### config.mk
export PLATFORM = ihp-sg13g2
export DESIGN_NAME = jtbubl_snd_comm
export DESIGN_NICKNAME = d
export VERILOG_FILES = /design/src/rtl/jtbubl_snd_comm.sv
export SDC_FILE = /design/constraint.sdc
export NUM_CORES = 1
export LEC_CHECK = 0
export BUFFER_PORTS_ARGS = -buffer_cell sg13g2_buf_4
export CORE_MARGIN = 35
export CORE_UTILIZATION = 45
export DETAILED_ROUTE_END_ITERATION = 6
export PLACE_DENSITY = 0.71
export SLEW_MARGIN = 25
export SYNTH_ARGS = -nofsm -noshare
export SYNTH_HDL_FRONTEND = slang
export SYNTH_SLANG_ARGS = --single-unit
### constraint.sdc
create_clock -name clk24 -period 1.8 [get_ports clk24]
set_input_delay 0.09 -clock clk24 [delete_from_list [all_inputs] [get_ports clk24]]
set_output_delay 0.09 -clock clk24 [all_outputs]
set_load 0.03 [all_outputs]
### src/rtl/jtbubl_snd_comm.sv
// jtbubl_snd_comm -- sound-board end of the main<->sound latch protocol.
// Captures the main CPU command, raises NMI on the sound Z80, returns the
// reply byte/strobe and stretches the sound CPU reset.
// Optional feature: define JTBUBL_SNDFIFO_EN to replace the single command
// register with a 2**FIFO_AW-deep command FIFO with sticky overflow flag.
module jtbubl_snd_comm #(
   parameter int unsigned RST_LEN = 16,
   parameter int unsigned FIFO_AW = 2
) (
   input  logic       clk24,
   input  logic       rst,
   // main board side
   input  logic [7:0] snd_latch,
   input  logic       snd_stb,
   input  logic       snd_rstn,
   output logic [7:0] main_latch,
   output logic       main_stb,
   output logic       snd_flag,
   // sound CPU bus
   input  logic       snd_cs,
   input  logic [1:0] snd_addr,
   input  logic       snd_rd_n,
   input  logic       snd_wr_n,
   input  logic [7:0] snd_dout,
   output logic [7:0] snd_din,
   output logic       snd_nmi_n,
   output logic       snd_cpu_rst
);

   logic       stb_l, rd_l, wr_l;
   logic       rd_act, wr_act;
   logic       cap_ev, rd_ev, wr_ev;
   logic       rd0_ev, wr0_ev, wr1_ev, wr2_ev;
   logic       pending, pending_nx;
   logic       nmi_en, nmi_en_nx;
   logic       stb_seen;
   logic [7:0] cnt;
   logic [7:0] rd0_data;
   logic       ovf_bit;

   assign rd_act = snd_cs & ~snd_rd_n;
   assign wr_act = snd_cs & ~snd_wr_n;

   // One event per access; the sound side is deaf while its CPU is in reset.
   assign cap_ev = snd_stb & ~stb_l;
   assign rd_ev  = rd_act & ~rd_l & ~snd_cpu_rst;
   assign wr_ev  = wr_act & ~wr_l & ~snd_cpu_rst;
   assign rd0_ev = rd_ev & (snd_addr == 2'd0);
   assign wr0_ev = wr_ev & (snd_addr == 2'd0);
   assign wr1_ev = wr_ev & (snd_addr == 2'd1);
   assign wr2_ev = wr_ev & (snd_addr == 2'd2);

   assign snd_cpu_rst = (cnt != 8'd0) | ~snd_rstn;
   assign snd_flag    = pending;

   // Next NMI enable: set/clear writes, forced off while the sound CPU is held.
   always_comb begin
      // NOTE: every always_comb output gets a default first so no latch is inferred.
      nmi_en_nx = nmi_en;
      if (wr1_ev)      nmi_en_nx = 1'b1;
      if (wr2_ev)      nmi_en_nx = 1'b0;
      if (snd_cpu_rst) nmi_en_nx = 1'b0;
   end

`ifdef JTBUBL_SNDFIFO_EN
   localparam int unsigned DEPTH = 1 << FIFO_AW;

   logic [7:0]         mem [DEPTH];
   logic [FIFO_AW-1:0] wr_ptr, rd_ptr;
   logic [FIFO_AW:0]   count, count_nx;
   logic [7:0]         last_pop;
   logic               ovf;
   logic               push, pop, full;

   assign full     = (count == (FIFO_AW+1)'(DEPTH));
   assign pop      = rd0_ev & (count != '0);
   // a full FIFO still accepts a push when a pop frees a slot in the same cycle
   assign push     = cap_ev & (~full | pop);
   assign count_nx = count + (FIFO_AW+1)'(push) - (FIFO_AW+1)'(pop);
   assign pending_nx = (count_nx != '0);
   // an empty read returns the last byte popped
   assign rd0_data = pop ? mem[rd_ptr] : last_pop;
   assign ovf_bit  = ovf;

   // FIFO storage
   always_ff @(posedge clk24) begin
      // NOTE: storage is not reset; count/pointers alone define what is valid.
      if (push) mem[wr_ptr] <= snd_latch;
   end

   // FIFO pointers, occupancy and sticky overflow
   always_ff @(posedge clk24) begin
      if (rst) begin
         wr_ptr   <= '0;
         rd_ptr   <= '0;
         count    <= '0;
         last_pop <= 8'd0;
         ovf      <= 1'b0;
      end else begin
         count <= count_nx;
         if (push) wr_ptr <= wr_ptr + 1'b1;
         if (pop) begin
            rd_ptr   <= rd_ptr + 1'b1;
            last_pop <= mem[rd_ptr];
         end
         if (cap_ev & ~push) ovf <= 1'b1;
      end
   end
`else
   logic [7:0] cmd;

   assign rd0_data = cmd;
   assign ovf_bit  = 1'b1;

   // Pending flag: a capture in the same cycle as the read-clear wins.
   always_comb begin
      pending_nx = pending;
      if (rd0_ev) pending_nx = 1'b0;
      if (cap_ev) pending_nx = 1'b1;
   end

   // Command register, newest capture overwrites
   always_ff @(posedge clk24) begin
      if (rst)         cmd <= 8'd0;
      else if (cap_ev) cmd <= snd_latch;
   end
`endif

   // Edge detectors, reset stretch, NMI, status and reply registers
   always_ff @(posedge clk24) begin
      // NOTE: sequential state uses non-blocking assignments only.
      if (rst) begin
         // detectors reset to "already high" so a level held across rst fires nothing
         stb_l      <= 1'b1;
         rd_l       <= 1'b1;
         wr_l       <= 1'b1;
         cnt        <= 8'(RST_LEN);
         pending    <= 1'b0;
         nmi_en     <= 1'b0;
         snd_nmi_n  <= 1'b1;
         stb_seen   <= 1'b0;
         main_latch <= 8'd0;
         main_stb   <= 1'b0;
      end else begin
         stb_l   <= snd_stb;
         rd_l    <= rd_act;
         wr_l    <= wr_act;
         if (!snd_rstn)          cnt <= 8'(RST_LEN);
         else if (cnt != 8'd0)   cnt <= cnt - 8'd1;
         pending <= pending_nx;
         nmi_en  <= nmi_en_nx;
         // a read of the command register releases NMI for one clk so a
         // still-pending command produces a fresh falling edge
         snd_nmi_n <= ~(pending_nx & nmi_en_nx & ~rd0_ev);
         if (cap_ev)      stb_seen <= 1'b0;
         else if (wr0_ev) stb_seen <= 1'b1;
         if (wr0_ev) main_latch <= snd_dout;
         main_stb <= wr0_ev;
      end
   end

   // Registered read data, idle value 8'hff
   always_ff @(posedge clk24) begin
      if (rst || !rd_act || snd_cpu_rst) snd_din <= 8'hff;
      else begin
         case (snd_addr)
            2'd0:    snd_din <= rd0_data;
            2'd1:    snd_din <= {ovf_bit, 5'h1f, stb_seen, pending};
            default: snd_din <= 8'hff;
         endcase
      end
   end

endmodule

### ihp-sg13g2_excerpts/config.mk
# From ihp-sg13g2/config.mk (excerpt)
# The design's config.mk overrides what is set with ?=.
export DONT_USE_CELLS += \
sg13g2_lgcp_1 \
sg13g2_sighold \
sg13g2_slgcp_1 \
sg13g2_dfrbp_2
export MIN_ROUTING_LAYER    ?= Metal2
export MAX_ROUTING_LAYER    ?= Metal5
### ihp-sg13g2_excerpts/tech.lef
# From ihp-sg13g2/lef/sg13g2_tech.lef (excerpt)
LAYER Metal1
  TYPE ROUTING ;
  DIRECTION HORIZONTAL ;
  PITCH 0.42 ;
  WIDTH 0.16 ;
END Metal1
LAYER Metal2
  TYPE ROUTING ;
  DIRECTION VERTICAL ;
  PITCH 0.48 ;
  WIDTH 0.20 ;
END Metal2
LAYER Metal3
  TYPE ROUTING ;
  DIRECTION HORIZONTAL ;
  PITCH 0.42 ;
  WIDTH 0.20 ;
END Metal3
LAYER Metal4
  TYPE ROUTING ;
  DIRECTION VERTICAL ;
  PITCH 0.48 ;
  WIDTH 0.20 ;
END Metal4
LAYER Metal5
  TYPE ROUTING ;
  DIRECTION HORIZONTAL ;
  PITCH 0.42 ;
  WIDTH 0.20 ;
END Metal5
# From ihp-sg13g2/lef/sg13g2_stdcell.lef (excerpt)
SITE CoreSite
  CLASS CORE ;
  SIZE 0.48 BY 3.78 ;
END CoreSite
### ihp-sg13g2_excerpts/setRC.tcl
# From ihp-sg13g2/setRC.tcl (excerpt)
# Resistance in kohm and capacitance in pF, per um of wire. Final timing uses extracted values instead.
set_layer_rc -layer Metal2 -resistance 2.53519E-03 -capacitance 1.69121E-04
set_layer_rc -layer Metal3 -resistance 1.54329E-03 -capacitance 1.82832E-04
set_layer_rc -layer Metal4 -resistance 6.31424E-04 -capacitance 1.66454E-04
set_layer_rc -layer Metal5 -resistance 6.84051E-04 -capacitance 8.57431E-05
set_wire_rc -signal -resistance 2.07259E-03 -capacitance 1.73072E-04
set_wire_rc -clock -resistance 2.48603E-03 -capacitance 1.44812E-04
### ihp-sg13g2_excerpts/cells.lib
/* Parts of the Liberty data used for synthesis and timing (excerpt, values as in the source). It
   holds, for a selection of cell families, the type with the most total area after synthesis (run
   1). It also covers part of the worst setup path after layout (run 1). Delay tables are given for
   some arcs of that path. The other tables are samples, cut to their first index points. Everything
   else is left out. */
/* ihp-sg13g2/lib/sg13g2_stdcell_typ_1p20V_25C.lib */
library (sg13g2_stdcell_typ_1p20V_25C) {
  delay_model : table_lookup;
  capacitive_load_unit (1,pf);
  leakage_power_unit : "1pW";
  time_unit : "1ns";
  voltage_unit : "1V";
  nom_temperature : 25;
  nom_voltage : 1.2;
  operating_conditions (sg13g2_stdcell_typ_1p20V_25C) {
    process : 1;
    temperature : 25;
    voltage : 1.2;
  }
  lu_table_template (TIMING_DELAY_7x7ds1) {
    variable_1 : input_net_transition;
    variable_2 : total_output_net_capacitance;
  }
  power_lut_template (passive_POWER_7x1ds1) {
    variable_1 : input_transition_time;
  }
  cell (sg13g2_buf_1) {
    area : 7.2576;
    pin (X) {
      direction : "output";
      function : "A";
      timing () {
        related_pin : "A";
        timing_sense : positive_unate;
        timing_type : combinational;
        cell_rise (TIMING_DELAY_7x7ds1) {
          index_1 ("0.0186, 0.0966, 0.174, 0.3294, 0.6408, 1.263, 2.5074");
          index_2 ("0.001, 0.0234, 0.039, 0.0648, 0.108, 0.18, 0.3");
          values ( \
            "0.0497009, 0.115315, 0.158891, 0.230819, 0.350969, 0.551218, 0.884669", \
            "0.0829743, 0.149228, 0.192875, 0.26469, 0.385024, 0.585176, 0.91895", \
            "0.103788, 0.170779, 0.214343, 0.286279, 0.406452, 0.606907, 0.940268", \
            "0.132908, 0.202704, 0.246186, 0.317797, 0.437829, 0.63809, 0.971759", \
            "0.172056, 0.249008, 0.292117, 0.363637, 0.483223, 0.683356, 1.01661", \
            "0.224761, 0.315172, 0.358203, 0.429152, 0.5489, 0.747993, 1.08054", \
            "0.295565, 0.406667, 0.45348, 0.525325, 0.64542, 0.845755, 1.1786" \
          );
        }
      }
    }
    pin (A) {
      direction : "input";
      capacitance : 0.00226339;
    }
  }
  cell (sg13g2_dfrbpq_1) {
    area : 48.9888;
    cell_leakage_power : 510.516;
    pin (Q) {
      direction : "output";
      function : "IQ";
    }
    pin (CLK) {
      direction : "input";
      capacitance : 0.00276968;
      internal_power () {
        rise_power (passive_POWER_7x1ds1) {
          index_1 ("0.0186, 0.0966");
          values ( \
            "0.0110468, 0.0106605" \
          );
        }
      }
    }
    pin (D) {
      direction : "input";
      capacitance : 0.00141962;
    }
    pin (RESET_B) {
      direction : "input";
      capacitance : 0.00508666;
    }
    ff (IQ,IQN) {
      clear : "RESET_B'";
      clocked_on : "CLK";
      next_state : "D";
    }
  }
  cell (sg13g2_nand2_1) {
    area : 7.2576;
    cell_leakage_power : 81.2456;
    pin (Y) {
      direction : "output";
      function : "!(A*B)";
    }
    pin (A) {
      direction : "input";
      capacitance : 0.00288593;
    }
    pin (B) {
      direction : "input";
      capacitance : 0.00297812;
    }
  }
  cell (sg13g2_nor2b_1) {
    area : 9.072;
    cell_leakage_power : 130.258;
    pin (Y) {
      direction : "output";
      function : "!(A+!B_N)";
    }
    pin (A) {
      direction : "input";
      capacitance : 0.00292348;
    }
    pin (B_N) {
      direction : "input";
      capacitance : 0.00226593;
    }
  }
  cell (sg13g2_nor4_2) {
    area : 21.7728;
    pin (Y) {
      direction : "output";
      function : "!(A+B+C+D)";
      timing () {
        related_pin : "B";
        timing_sense : negative_unate;
        timing_type : combinational;
        cell_rise (TIMING_DELAY_7x7ds1) {
          index_1 ("0.0186, 0.0966, 0.174, 0.3294, 0.6408, 1.263, 2.5074");
          index_2 ("0.001, 0.0468, 0.078, 0.1296, 0.216, 0.36, 0.6");
          values ( \
            "0.106402, 0.381209, 0.565723, 0.870422, 1.38039, 2.23012, 3.64633", \
            "0.131772, 0.407908, 0.592791, 0.898184, 1.40872, 2.25888, 3.6756", \
            "0.148284, 0.429142, 0.614416, 0.91995, 1.43094, 2.28123, 3.69725", \
            "0.171035, 0.469407, 0.655678, 0.961455, 1.47611, 2.32276, 3.73989", \
            "0.198486, 0.541047, 0.735455, 1.04524, 1.55715, 2.40812, 3.82583", \
            "0.229612, 0.652975, 0.869757, 1.19948, 1.724, 2.5772, 3.99471", \
            "0.283305, 0.82364, 1.08197, 1.45514, 2.02385, 2.90841, 4.33699" \
          );
        }
      }
    }
    pin (A) {
      direction : "input";
      capacitance : 0.00575888;
    }
    pin (B) {
      direction : "input";
      capacitance : 0.00571716;
    }
    pin (C) {
      direction : "input";
      capacitance : 0.00567206;
    }
    pin (D) {
      direction : "input";
      capacitance : 0.00553397;
    }
  }
  cell (sg13g2_or3_1) {
    area : 12.7008;
    pin (X) {
      direction : "output";
      function : "(A+B+C)";
      timing () {
        related_pin : "A";
        timing_sense : positive_unate;
        timing_type : combinational;
        cell_fall (TIMING_DELAY_7x7ds1) {
          index_1 ("0.0186, 0.0966, 0.174, 0.3294, 0.6408, 1.263, 2.5074");
          index_2 ("0.001, 0.0234, 0.039, 0.0648, 0.108, 0.18, 0.3");
          values ( \
            "0.132965, 0.207909, 0.245782, 0.305111, 0.401713, 0.561634, 0.828192", \
            "0.159973, 0.235072, 0.273302, 0.332383, 0.429097, 0.589222, 0.855583", \
            "0.178827, 0.255109, 0.293378, 0.352727, 0.449475, 0.60967, 0.876495", \
            "0.206622, 0.286128, 0.324857, 0.384753, 0.481679, 0.642128, 0.908467", \
            "0.24427, 0.330144, 0.37013, 0.430836, 0.528326, 0.689079, 0.955634", \
            "0.289258, 0.387902, 0.430569, 0.492616, 0.591322, 0.751431, 1.01868", \
            "0.342983, 0.462711, 0.511699, 0.57969, 0.682165, 0.843963, 1.11106" \
          );
        }
      }
    }
    pin (A) {
      direction : "input";
      capacitance : 0.00259423;
    }
    pin (B) {
      direction : "input";
      capacitance : 0.00252763;
    }
    pin (C) {
      direction : "input";
      capacitance : 0.00240308;
    }
  }
}
Word level (Yosys, flattened, before mapping):

Index checks and enable logic that the tools add are counted.

* logic and storage cells: 51
* register bits after elaboration: 40
* output and inout port bits: 20
* input bits: 25

* equal/unequal tests: 2
* muxes and demuxes: 6
* $add $sub $neg: 1
* bitwise gates (word level): 23
* reductions and logical operators: 7

Operator list (number)
* $pmux W8 S2: 1
* $and A1 B1 Y1: 13
* $not A1 Y1: 9
* $reduce_bool A8 Y1: 1
* $sub A8 B1 Y8 const B: 1
* $mux W1: 5
* $reduce_or A2 Y1: 2
* $eq A2 B1 Y1 const B: 1
* $eq A2 B2 Y1 const B: 1
* $logic_not A2 Y1: 1
* $logic_or A1 B1 Y1: 2
* $logic_not A1 Y1: 1
* $or A1 B1 Y1: 1

Logic depth before layout (Yosys ltp):

Gate-level depths: netlist (run 1).

* depth in word-level cells: 11
* depth in mapped cells: 6
* gate-level depth less buffers: 4

Worst setup path before layout (run 1):

Ideal clock, no wire load.

* kind: register to register
* from: register cnt[0]
* to: register main_latch[0]
* arrival time: 1.247 ns
* library setup time: 0.122 ns
* stages on the path, launching flop included: 6
* data required time: 1.678 ns
* slack: 0.430 ns
* cells stage by stage: dfrbpq_1 or3_1 buf_4 or4_2 nor4_2 mux2_1

* cells in the longest elaborated chain, start to end: 5

Ends and longest elaborated chain
* from (decl): RTL line 37 `logic [7:0] cnt;`
* from (signal assigned): RTL line 137 `cnt <= 8'(RST_LEN);`
* from (signal assigned): RTL line 148 `if (!snd_rstn) cnt <= 8'(RST_LEN);`
* from (signal assigned): RTL line 149 `else if (cnt != 8'd0) cnt <= cnt - 8'd1;`
* $reduce_bool A8 Y1: RTL line 53 `assign snd_cpu_rst = (cnt != 8'd0) | ~snd_rstn;`
* $or A1 B1 Y1: RTL line 53
* $not A1 Y1: RTL line 47 `assign wr_ev = wr_act & ~wr_l & ~snd_cpu_rst;`
* $and A1 B1 Y1: RTL line 47
* $and A1 B1 Y1: RTL line 49 `assign wr0_ev = wr_ev & (snd_addr == 2'd0);`
* to (signal assigned): RTL line 157 `if (wr0_ev) main_latch <= snd_dout;`
* to (decl): RTL line 16 `output logic [7:0] main_latch,`

Every way passes these cells.
A chain may end at the register's enable or synchronous reset.

Worst setup path after layout (run 1):

Ends and elaborated chain as after synthesis.

Cells and area after synthesis (run 1), for the excerpt's cell types:

Cells by type
* dfrbpq_1: number 40, area of all instances 1959.6 um^2
* nand2_1: number 28, area of all instances 203.2 um^2
* nor2b_1: number 19, area of all instances 172.4 um^2
* or3_1: number 4, area of all instances 50.8 um^2
* buf_1: number 6, area of all instances 43.5 um^2
* nor4_2: number 1, area of all instances 21.8 um^2
* other types (14): number 77, area of all instances 789.3 um^2
* all cells: number 175, area of all instances 3240.5 um^2

Worst setup path after layout (run 1), arc by arc:

Extracted parasitics: loads include the wires, and delays are computed at the effective capacitance, not at the whole load.

* kind: register to register
* clock arrival at the launching flip-flop: 0.2208 ns

Arcs
* dfrbpq_1: pins CLK to Q, edges rise to fall, wire delay to the input 0.0000 ns, input transition 0.0420 ns, fanout 6, load 0.0244 pF, arc delay 0.2226 ns
* or3_1: pins A to X, edges fall to fall, wire delay to the input 0.0002 ns, input transition 0.0808 ns, fanout 8, load 0.0337 pF, arc delay 0.2544 ns
* or4_2: pins D to X, edges fall to fall, wire delay to the input 0.0004 ns, input transition 0.1226 ns, fanout 4, load 0.0187 pF, arc delay 0.2623 ns
* nor4_2: pins B to Y, edges fall to rise, wire delay to the input 0.0002 ns, input transition 0.0764 ns, fanout 1, load 0.0047 pF, arc delay 0.1473 ns
* buf_1: pins A to X, edges rise to rise, wire delay to the input 0.0001 ns, input transition 0.1132 ns, fanout 8, load 0.0523 pF, arc delay 0.2340 ns
* mux2_1: pins S to X, edges rise to fall, wire delay to the input 0.0008 ns, input transition 0.2176 ns, fanout 1, load 0.0020 pF, arc delay 0.2048 ns

* arrival time: 1.5482 ns
* data required time: 1.9041 ns
* slack: 0.3559 ns

==> impl_metrics.yaml, run 1 <==
run_status:
  outcome: "completed"
synthesis:
  seq_area_frac_synth_pct: 60.5
  yosys_register_bits: 40
  synth.most_common_cell: "dfrbpq_1"
  synth_top_area_share_pct: 60.5
  avgSynthCellArea_sq_um: 18.5
  yosys.area.top_type: "dfrbpq_1"
  synth_area_sq_um: 3240
  yosys_most_used_dff: "dfrbpq_1"
  synthDistinctLibCells: 20
  synthCells: 175
  synth_common_cells: "dfrbpq_1 (40), nand2_1 (28), nor2b_1 (19)"
  synthTopCellsByArea: "dfrbpq_1 (60%), nand2_1 (6.3%), nor2b_1 (5.3%), mux2_1 (4.5%), nand2b_1 (4.5%)"
  yosysWarnings: 1
layout:
  final_nets: 296
  syn_to_final_growth_pct: 32.7
  drive_gt1_share_pct: 20.8
  antennaDiodeCount: 0
  n_fill_cell: 363
routing:
  firstDrtPassIters: 4
  drc: 0
  drt-metal2-wl_um: 3170
  antenna_left: 0
  wl_metal4_um: 39
  dr_wl_metal3_um: 2780
  viasPerCell: 4.77
  wire_per_inst_um: 22.3
  wirelength_um: 5990
  via_count: 1283
  drt_iter0_markers: 46
  highest_layer: "Metal4"
timing:
  drv_fanout: 0
  tns_ps: 0
  final_hold_viol_count: 0
  period_share_pct: 80.2
  setup_ws_ps: 356
  min_period_ps: 1440
  setup_viol: 0
  worst_slew_pin_slew_ps: 271
  slew_headroom_pct: 89.2
  report.final.slew_viol_count: 0
  worst_clock_skew_ps: 5.03
  rsz0062_at_grt: "no"
  holdWs_ps: 37.7
  fmax_mhz: 692
setup_path:
  arrival_ps: 1550
  cp-end-kind: "flip-flop"
  path_buf_inv: 1
  worstPathMaxFanout: 8
  r2r_cells: 5
  r2r-start: "cnt[0]"
  crit_path_start_kind: "flip-flop"
  critPathSlowestCell: "or4_2"
  reg2reg_slack_ps: 360
  slowest_delay_ps: 260
  worst-endpoint-required_ps: 1900
  critical_path.cell_chain: "or3_1 > or4_2 > nor4_2 > buf_1 > mux2_1"
  crit_family: "simple AND/OR/NAND/NOR gates"
  worstSetupPathDepth: 5
  critical_path_class: "reg2reg"
  r2r_end: "main_latch[0]"
global_routing:
  globalRouteTotalUtil_pct: 3.51
  grt_antenna_before_repair: 0
  grt.overflow.total: 0
  grt_pass1_wl_um: 9130
  grt_pass1_vias: 1364
  grt_max_degree: 9
clock_tree:
  numCtsBuffers: 9
  cts_tree: "built"
  ctsRootBufferMaster: "buf_4"
  clkSinkCount: 40
  cts-resized-gates: 0
  clockBufferDepth: 2
  path_clk_slew_ps: 40
  cts_setup_buffers: 0
  cts_htree_levels: 3
  hold_buffers: 0
  clk_latency_ps: 220
die:
  core_area_sq_um: 6710
  die-area_sq_um: 24000
  initial_utilization_pct: 48.3
  rows: 21
  nWellTaps: 0
  io_pins: 45
  die_width_um: 155
  die_y_um: 155
power_and_ir_drop:
  power_density_nw_per_um2: 388
  leakage_nw: 170
  peakVddDrop_mv: 2.74
place:
  hpwl_um: 4940
  place_congestion: 0.523
  post-place-ws_ps: 362
  portBuffers: 44
hold_path:
  hold_path_depth: 3
  hold_start: "snd_latch[4]"
  hold_class: "in2reg"
  whs_endpoint: "cmd[4]"
flow_run:
  maxCapViolCount: 0
layer usage:
layer   GRT usage (%)  vias to the layer above
Metal1              -                      765
Metal4              0                        0
Metal3           5.76                        6
Metal5              0                        -
Metal2           8.55                      512
where the power goes:
group / internal (mW) / total, mW / switching, mW
Combinational: 0.0550 / 0.109 / 0.0541
Clock: 0.183 / 0.360 / 0.177
Sequential: 1.19 / 1.20 / 0.00987
Total: 1.43 / 1.67 / 0.241
worst max path at each step:
stage	from	endpoint	slack (ps)
after global routing	cnt[0]	main_latch[6]	240
after CTS	cnt[0]	main_latch[6]	340
final	cnt[0]	main_latch[0]	360
after floorplan	cnt[0]	main_latch[0]	430
after detailed placement	cnt[0]	main_latch[6]	360
after global placement	cnt[0]	main_latch[6]	400
state kept, by name, summed over array words and instances (netlist names):
| register | cells |
|---|---|
| nmi_en | 1 |
| main_stb | 1 |
| main_latch | 8 |
| rd_l | 1 |
| snd_din | 8 |
| cnt | 8 |
| snd_flag | 1 |
| stb_seen | 1 |
| wr_l | 1 |
| cmd | 8 |
| snd_nmi_n | 1 |
| stb_l | 1 |
logic make-up (layout without fill, tap and decap cells):
| kind of cell | after synthesis | after routing | share of synthesized area, % |
|---|---|---|---|
| and+or+nand+nor | 93 | 93 | 26.1 |
| DFF | 40 | 40 | 60.5 |
| AOI/OAI and AO/OA | 23 | 23 | 6.44 |
| buffers and inverters | 10 | 65 | 2.30 |
| muxes | 8 | 8 | 4.48 |
| other | 1 | 40 | 0.224 |
per-stage QoR:
stage	power (mW)	cell area [sq um]	util (%)	cells
floorplan	1.27	3520	-	214
global placement	1.32	4170	62.2	260
detailed placement	1.32	4170	62.2	260
CTS	1.68	4300	64.1	269
global route	1.73	4300	64.1	269
finish	1.67	4300	64.1	269
area by class of cell:
type / count / area, sq um / area share (%)
Multi-Input combinational cell: 124 / 1200 / 27.9
Tie cell: 40 / 290 / 6.75
Inverter: 3 / 16.3 / 0.380
Timing Repair Buffer: 53 / 704 / 16.4
Clock buffer: 9 / 131 / 3.04
Sequential cell: 40 / 1960 / 45.6
worst reg2reg max path, delay by kind of cell, from the launching register on:
| kind | cells | stage delay, ps |
|---|---|---|
| flip-flops | 1 | 220 |
| multiplexers | 1 | 210 |
| buffers and inverters | 1 | 230 |
| AND/OR/NAND/NOR | 3 | 660 |
layout by cell type (no fill, tap or decap), types with 5 or more instances in the layout:
cell | Yosys | routed
buf_1 | 6 | 9
mux2_1 | 8 | 8
buf_4 | 1 | 53
dfrbpq_1 | 40 | 40
nor3_1 | 5 | 5
nand2b_1 | 16 | 16
o21ai_1 | 8 | 8
tiehi | 1 | 40
nor2_1 | 8 | 8
a21oi_1 | 15 | 15
nand2_1 | 28 | 28
nor2b_1 | 19 | 19
Power figures use the tool's default switching activity.
==> inputs of run 2 (changes only) <==
==> constraint.sdc (replaced) <==
create_clock -name clk24 -period 1.5 [get_ports clk24]
set_input_delay 0.075 -clock clk24 [delete_from_list [all_inputs] [get_ports clk24]]
set_output_delay 0.075 -clock clk24 [all_outputs]
set_load 0.03 [all_outputs]
==> run 2 against run 1 <==
  * Sequential cell count did not move
  * Final area hardly changed
  * Core utilization is essentially flat
  * Routed wire length is 1.8% lower
  * Critical path type unchanged
  * Register-to-register slack got worse by 120 ps
  * Final cell count unchanged
  * Fmax increased by 14%
  * Clock skew barely moved
  * Combinational power increased by 21%
==> impl_metrics.yaml, run 2 (same netlist as run 1, synthesis figures left out) <==
timing:
  tns_ps: 0
  min_period_ps: 1270
  final_hold_viol_count: 0
  drv_fanout: 0
  slew_headroom_pct: 88.3
  period_share_pct: 84.6
  rsz0062_at_grt: "no"
  worst_slew_pin_slew_ps: 293
  report.final.slew_viol_count: 0
  worst_clock_skew_ps: 4.63
  fmax_mhz: 788
  setup_viol: 0
setup_path:
  critical_path.cell_chain: "or3_1 > or4_2 > nor4_2 > buf_2 > mux2_1"
  r2r_cells: 5
  slowest_delay_ps: 260
  r2r_end: "main_latch[6]"
  arrival_ps: 1370
  cp-end-kind: "flip-flop"
  worst-endpoint-required_ps: 1610
  worstPathMaxFanout: 8
  r2r-start: "cnt[4]"
  crit_path_start_kind: "flip-flop"
  reg2reg_slack_ps: 230
  critPathSlowestCell: "or4_2"
  critical_path_class: "reg2reg"
run_status:
  outcome: "completed"
global_routing:
  grt.overflow.total: 0
  globalRouteTotalUtil_pct: 3.40
  grt_pass1_vias: 1346
  grt_max_degree: 9
  grt_antenna_before_repair: 0
  grt_pass1_wl_um: 8830
clock_tree:
  ctsRootBufferMaster: "buf_4"
  cts_tree: "built"
  hold_buffers: 0
  cts_setup_buffers: 0
  numCtsBuffers: 9
  path_clk_slew_ps: 40
  clkSinkCount: 40
  clockBufferDepth: 2
  clk_latency_ps: 220
  cts-resized-gates: 0
  cts_htree_levels: 3
routing:
  firstDrtPassIters: 4
  antenna_left: 0
  via_count: 1297
  viasPerCell: 4.82
  drc: 0
  wirelength_um: 5880
  drt_iter0_markers: 40
  wire_per_inst_um: 21.9
layout:
  stdcell_count: 269
  final_cell_mix: "buf_4 (53), dfrbpq_1 (40), tiehi (40), nand2_1 (28), nor2b_1 (19)"
  final_nets: 296
  drive_gt1_share_pct: 21.2
  n_fill_cell: 345
  mostFrequentLayoutCell: "buf_4"
  seq_area_sq_um: 1960
  multi_input_area_sq_um: 1200
  antennaDiodeCount: 0
  syn_to_final_growth_pct: 32.8
place:
  portBuffers: 44
  place_congestion: 0.517
  hpwl_um: 4900
  dp.cells: 260
hold_path:
  hold_path_depth: 3
  whs_endpoint: "cmd[7]"
  hold_start: "snd_latch[7]"
  hold_class: "in2reg"
die:
  core_area_sq_um: 6710
  initial_utilization_pct: 48.3
  die_width_um: 155
  die-area_sq_um: 24000
  die_y_um: 155
  rows: 21
  io_pins: 45
  nWellTaps: 0
power_and_ir_drop:
  power_density_nw_per_um2: 467
  leakage_nw: 173
  peakVddDrop_mv: 3.54
flow_run:
  maxCapViolCount: 0
==> run 2: changes by cell type in the layout (fill, tap and decap cells not counted) <==
| cell | before | now |
|---|---|---|
| buf_1 | 9 | 8 |
| buf_2 | 0 | 1 |
==> run 2: final cells by class <==
cell class | instances | share of cell area (%)
sequential | 40 | 45.6
multi-input combinational | 124 | 27.9
timing repair buffer | 53 | 16.4
tie | 40 | 6.75
clock buffer | 9 | 3.04
inverter | 3 | 0.380
==> run 2: per-layer routing <==
metal   vias to the layer above  track usage (%)  wire, um
Metal1                      763                -         -
Metal2                      526             8.02      3010
Metal3                        8             5.81      2830
Metal4                        0                0        44
Metal5                        -                0         0
==> run 2: worst max path at each step <==
stage,start,to,cells past startpoint
after CTS,cnt[4],main_latch[6],5
after floorplan,cnt[0],main_latch[0],5
final,cnt[4],main_latch[6],5
after detailed placement,cnt[4],main_latch[6],5
after global routing,cnt[0],main_latch[6],5
after global placement,cnt[4],main_latch[6],5
==> run 2: critical path: cells and delay by family, from the launching register on <==
family / cells / cell delay, ps
buffers and inverters: 1 / 180
muxes: 1 / 190
and+or+nand+nor: 3 / 570
DFF: 1 / 210
==> run 2: where the power goes <==
group / total, mW / internal, mW / switching [mW]
combinational: 0.132 / 0.0667 / 0.0653
sequential: 1.44 / 1.43 / 0.0117
clock: 0.440 / 0.220 / 0.221
==> run 2: through the flow <==
step	utilization [%]	total power [mW]	worst slack [ps]	area [sq um]	hold slack, ps
floorplan	-	1.53	130	3520	180
global placement	62.2	1.58	244	4170	246
detailed placement	62.2	1.58	245	4170	249
CTS	64.2	2.03	227	4300	11.1
global route	64.2	2.08	167	4300	3.88
finish	64.2	2.01	231	4300	20.1
==> inputs of run 3 (changes only) <==
--- a/config.mk
+++ b/config.mk
@@ -9,7 +9,7 @@
 export CORE_MARGIN = 35
 export CORE_UTILIZATION = 45
 export DETAILED_ROUTE_END_ITERATION = 6
-export PLACE_DENSITY = 0.71
+export PLACE_DENSITY = 0.74
 export SLEW_MARGIN = 25
 export SYNTH_ARGS = -nofsm -noshare
 export SYNTH_HDL_FRONTEND = slang
==> constraint.sdc (replaced) <==
create_clock -name clk24 -period 1.1 [get_ports clk24]
set_input_delay 0.055 -clock clk24 [delete_from_list [all_inputs] [get_ports clk24]]
set_output_delay 0.055 -clock clk24 [all_outputs]
set_load 0.03 [all_outputs]
==> run 3 against run 2 <==
  * The run now ends with negative setup slack unresolved
  * First-iteration DRC count is 110% higher
  * Routed wire length grew 8.3%
  * Register-to-register slack lost 270 ps
  * Setup slack got worse by 270 ps
==> impl_metrics.yaml, run 3 (same netlist as run 1, synthesis figures left out) <==
power_and_ir_drop:
  swShare_pct: 15.3
  peakVddDrop_mv: 8.96
  power_density_nw_per_um2: 617
  leakage_nw: 155
  p_sw_mw: 0.438
  internal_power_mw: 2.43
  power_frac_clock_pct: 24.2
  power_frac_comb_pct: 7.7
  seqPwrFrac_pct: 68.1
timing:
  setup_viol: 8
  setup_ws_ps: -36.4
  holdWs_ps: 7.62
  worst_slew_pin_slew_ps: 239
  worst_clock_skew_ps: 7.86
  fmax_mhz: 880
  period_share_pct: 103
  tns_ps: -269
  final_hold_viol_count: 0
  min_period_ps: 1140
  drv_fanout: 0
  rsz0062_at_grt: "yes"
  slew_headroom_pct: 90.5
  report.final.slew_viol_count: 0
layout:
  n_fill_cell: 340
  syn_to_final_growth_pct: 43.4
  mostFrequentLayoutCell: "buf_4"
  fin_util_pct: 69.3
  multi_input_area_sq_um: 1240
  seq_area_sq_um: 1960
  antennaDiodeCount: 0
  final_cell_mix: "buf_4 (53), tiehi (40), dfrbpq_1 (39), nand2_1 (26), buf_1 (23)"
  design_area_sq_um: 4650
  final_nets: 316
  drive_gt1_share_pct: 24.0
place:
  hpwl_um: 5160
  portBuffers: 44
  post-place-ws_ps: -20.4
  placed_cell_area_sq_um: 4280
  place_congestion: 0.527
die:
  io_pins: 45
  die_width_um: 155
  core_area_sq_um: 6710
  initial_utilization_pct: 48.3
  rows: 21
  die-area_sq_um: 24000
  nWellTaps: 0
  die_y_um: 155
hold_path:
  hold_start: "snd_latch[1]"
  hold_class: "in2reg"
clock_tree:
  numCtsBuffers: 9
  clockBufferDepth: 2
  path_clk_slew_ps: 40
  clkSinkCount: 40
  ctsRootBufferMaster: "buf_4"
  cts_tree: "built"
  cts_htree_levels: 3
  clk_latency_ps: 220
global_routing:
  grt_pass1_vias: 1479
  grt_pass1_wl_um: 9530
  grt_antenna_before_repair: 0
  globalRouteTotalUtil_pct: 3.66
  grt.overflow.total: 0
  grt_max_degree: 9
routing:
  viasPerCell: 4.82
  drc: 0
  dr_wl_metal3_um: 3050
  drt-metal2-wl_um: 3220
  wl_metal4_um: 100
  antenna_left: 0
  firstDrtPassIters: 4
  wire_per_inst_um: 21.5
  via_count: 1427
  drt_iter0_markers: 85
  wirelength_um: 6370
setup_path:
  arrival_ps: 1240
  worst-endpoint-required_ps: 1200
  critical_path_class: "reg2reg"
  endpoint: "main_latch[0]"
  r2r_cells: 5
  cp-end-kind: "flip-flop"
  reg2reg_slack_ps: -40
  r2r_end: "main_latch[0]"
  worstPathMaxFanout: 8
  r2r-start: "cnt[4]"
  crit_path_start_kind: "flip-flop"
  worstSetupStartpoint: "cnt[4]"
run_status:
  outcome: "complete, but fails checks"
  violations: "negative setup slack"
flow_run:
  maxCapViolCount: 0
[run 3: cell types whose count changed in the layout (fill, tap and decap cells not counted), moves of 2 or more]
cell / change
nand2_2: +2
nor2_1: -2
buf_2: +3
nor2_2: +2
nor3_2: +2
dlygate4sd3_1: +7
nor3_1: -2
buf_8: +2
buf_1: +15
nand2_1: -2
[run 3: how the worst min path moves through the flow]
stage,slack (ps),cells past startpoint,to
global placement,230,3,cmd[3]
global route,0.1,3,cmd[1]
floorplan,160,1,stb_l
finish,8,3,cmd[1]
detailed placement,230,3,cmd[5]
CTS,1,3,cmd[1]
[run 3: critical path, stage by stage, from the launching register on]
cell and delay [ps]:
dfrbpq_1 180, or3_1 150, or4_2 250, nor4_2 150
buf_8 140, mux2_1 150
[run 3: repair_timing]
action,CTS,global route
resized for setup,5,7
pin swaps,3,2
hold buffers,5,2
setup buffers,1,2
hold endpoints to repair,5,2
setup endpoints to repair,11,11
[run 3: power groups by stage]
| stage | Clock, mW | Sequential, mW | Combinational [mW] |
|---|---|---|---|
| finish | 0.693 | 1.95 | 0.220 |
| global route | 0.766 | 1.95 | 0.244 |
| CTS | 0.714 | 1.95 | 0.208 |
| detailed placement | 0 | 1.98 | 0.192 |
| global placement | 0 | 1.98 | 0.190 |
| floorplan | 0 | 1.98 | 0.105 |
[run 3: stage by stage]
stage / total power, mW / instances
2_1_floorplan: 2.09 / 214
3_3_place_gp: 2.17 / 270
3_5_place_dp: 2.17 / 270
4_1_cts: 2.88 / 292
5_1_grt: 2.96 / 296
6_report: 2.87 / 296
[run 3: layout make-up]
cell class / count / share of cell area, %
clock buffers: 16 / 3.90
flip-flops and latches: 40 / 42.2
repair buffers: 73 / 20.5
inverters: 3 / 0.351
multi-input cells: 124 / 26.8
tie cells: 40 / 6.25
[run 3: layer usage]
metal	GRT usage [%]	vias to the layer above	share of wire, %
Metal1	-	813	-
Metal2	8.48	591	51
Metal3	6.35	23	48
Metal4	0	0	1.6
Metal5	0	-	0
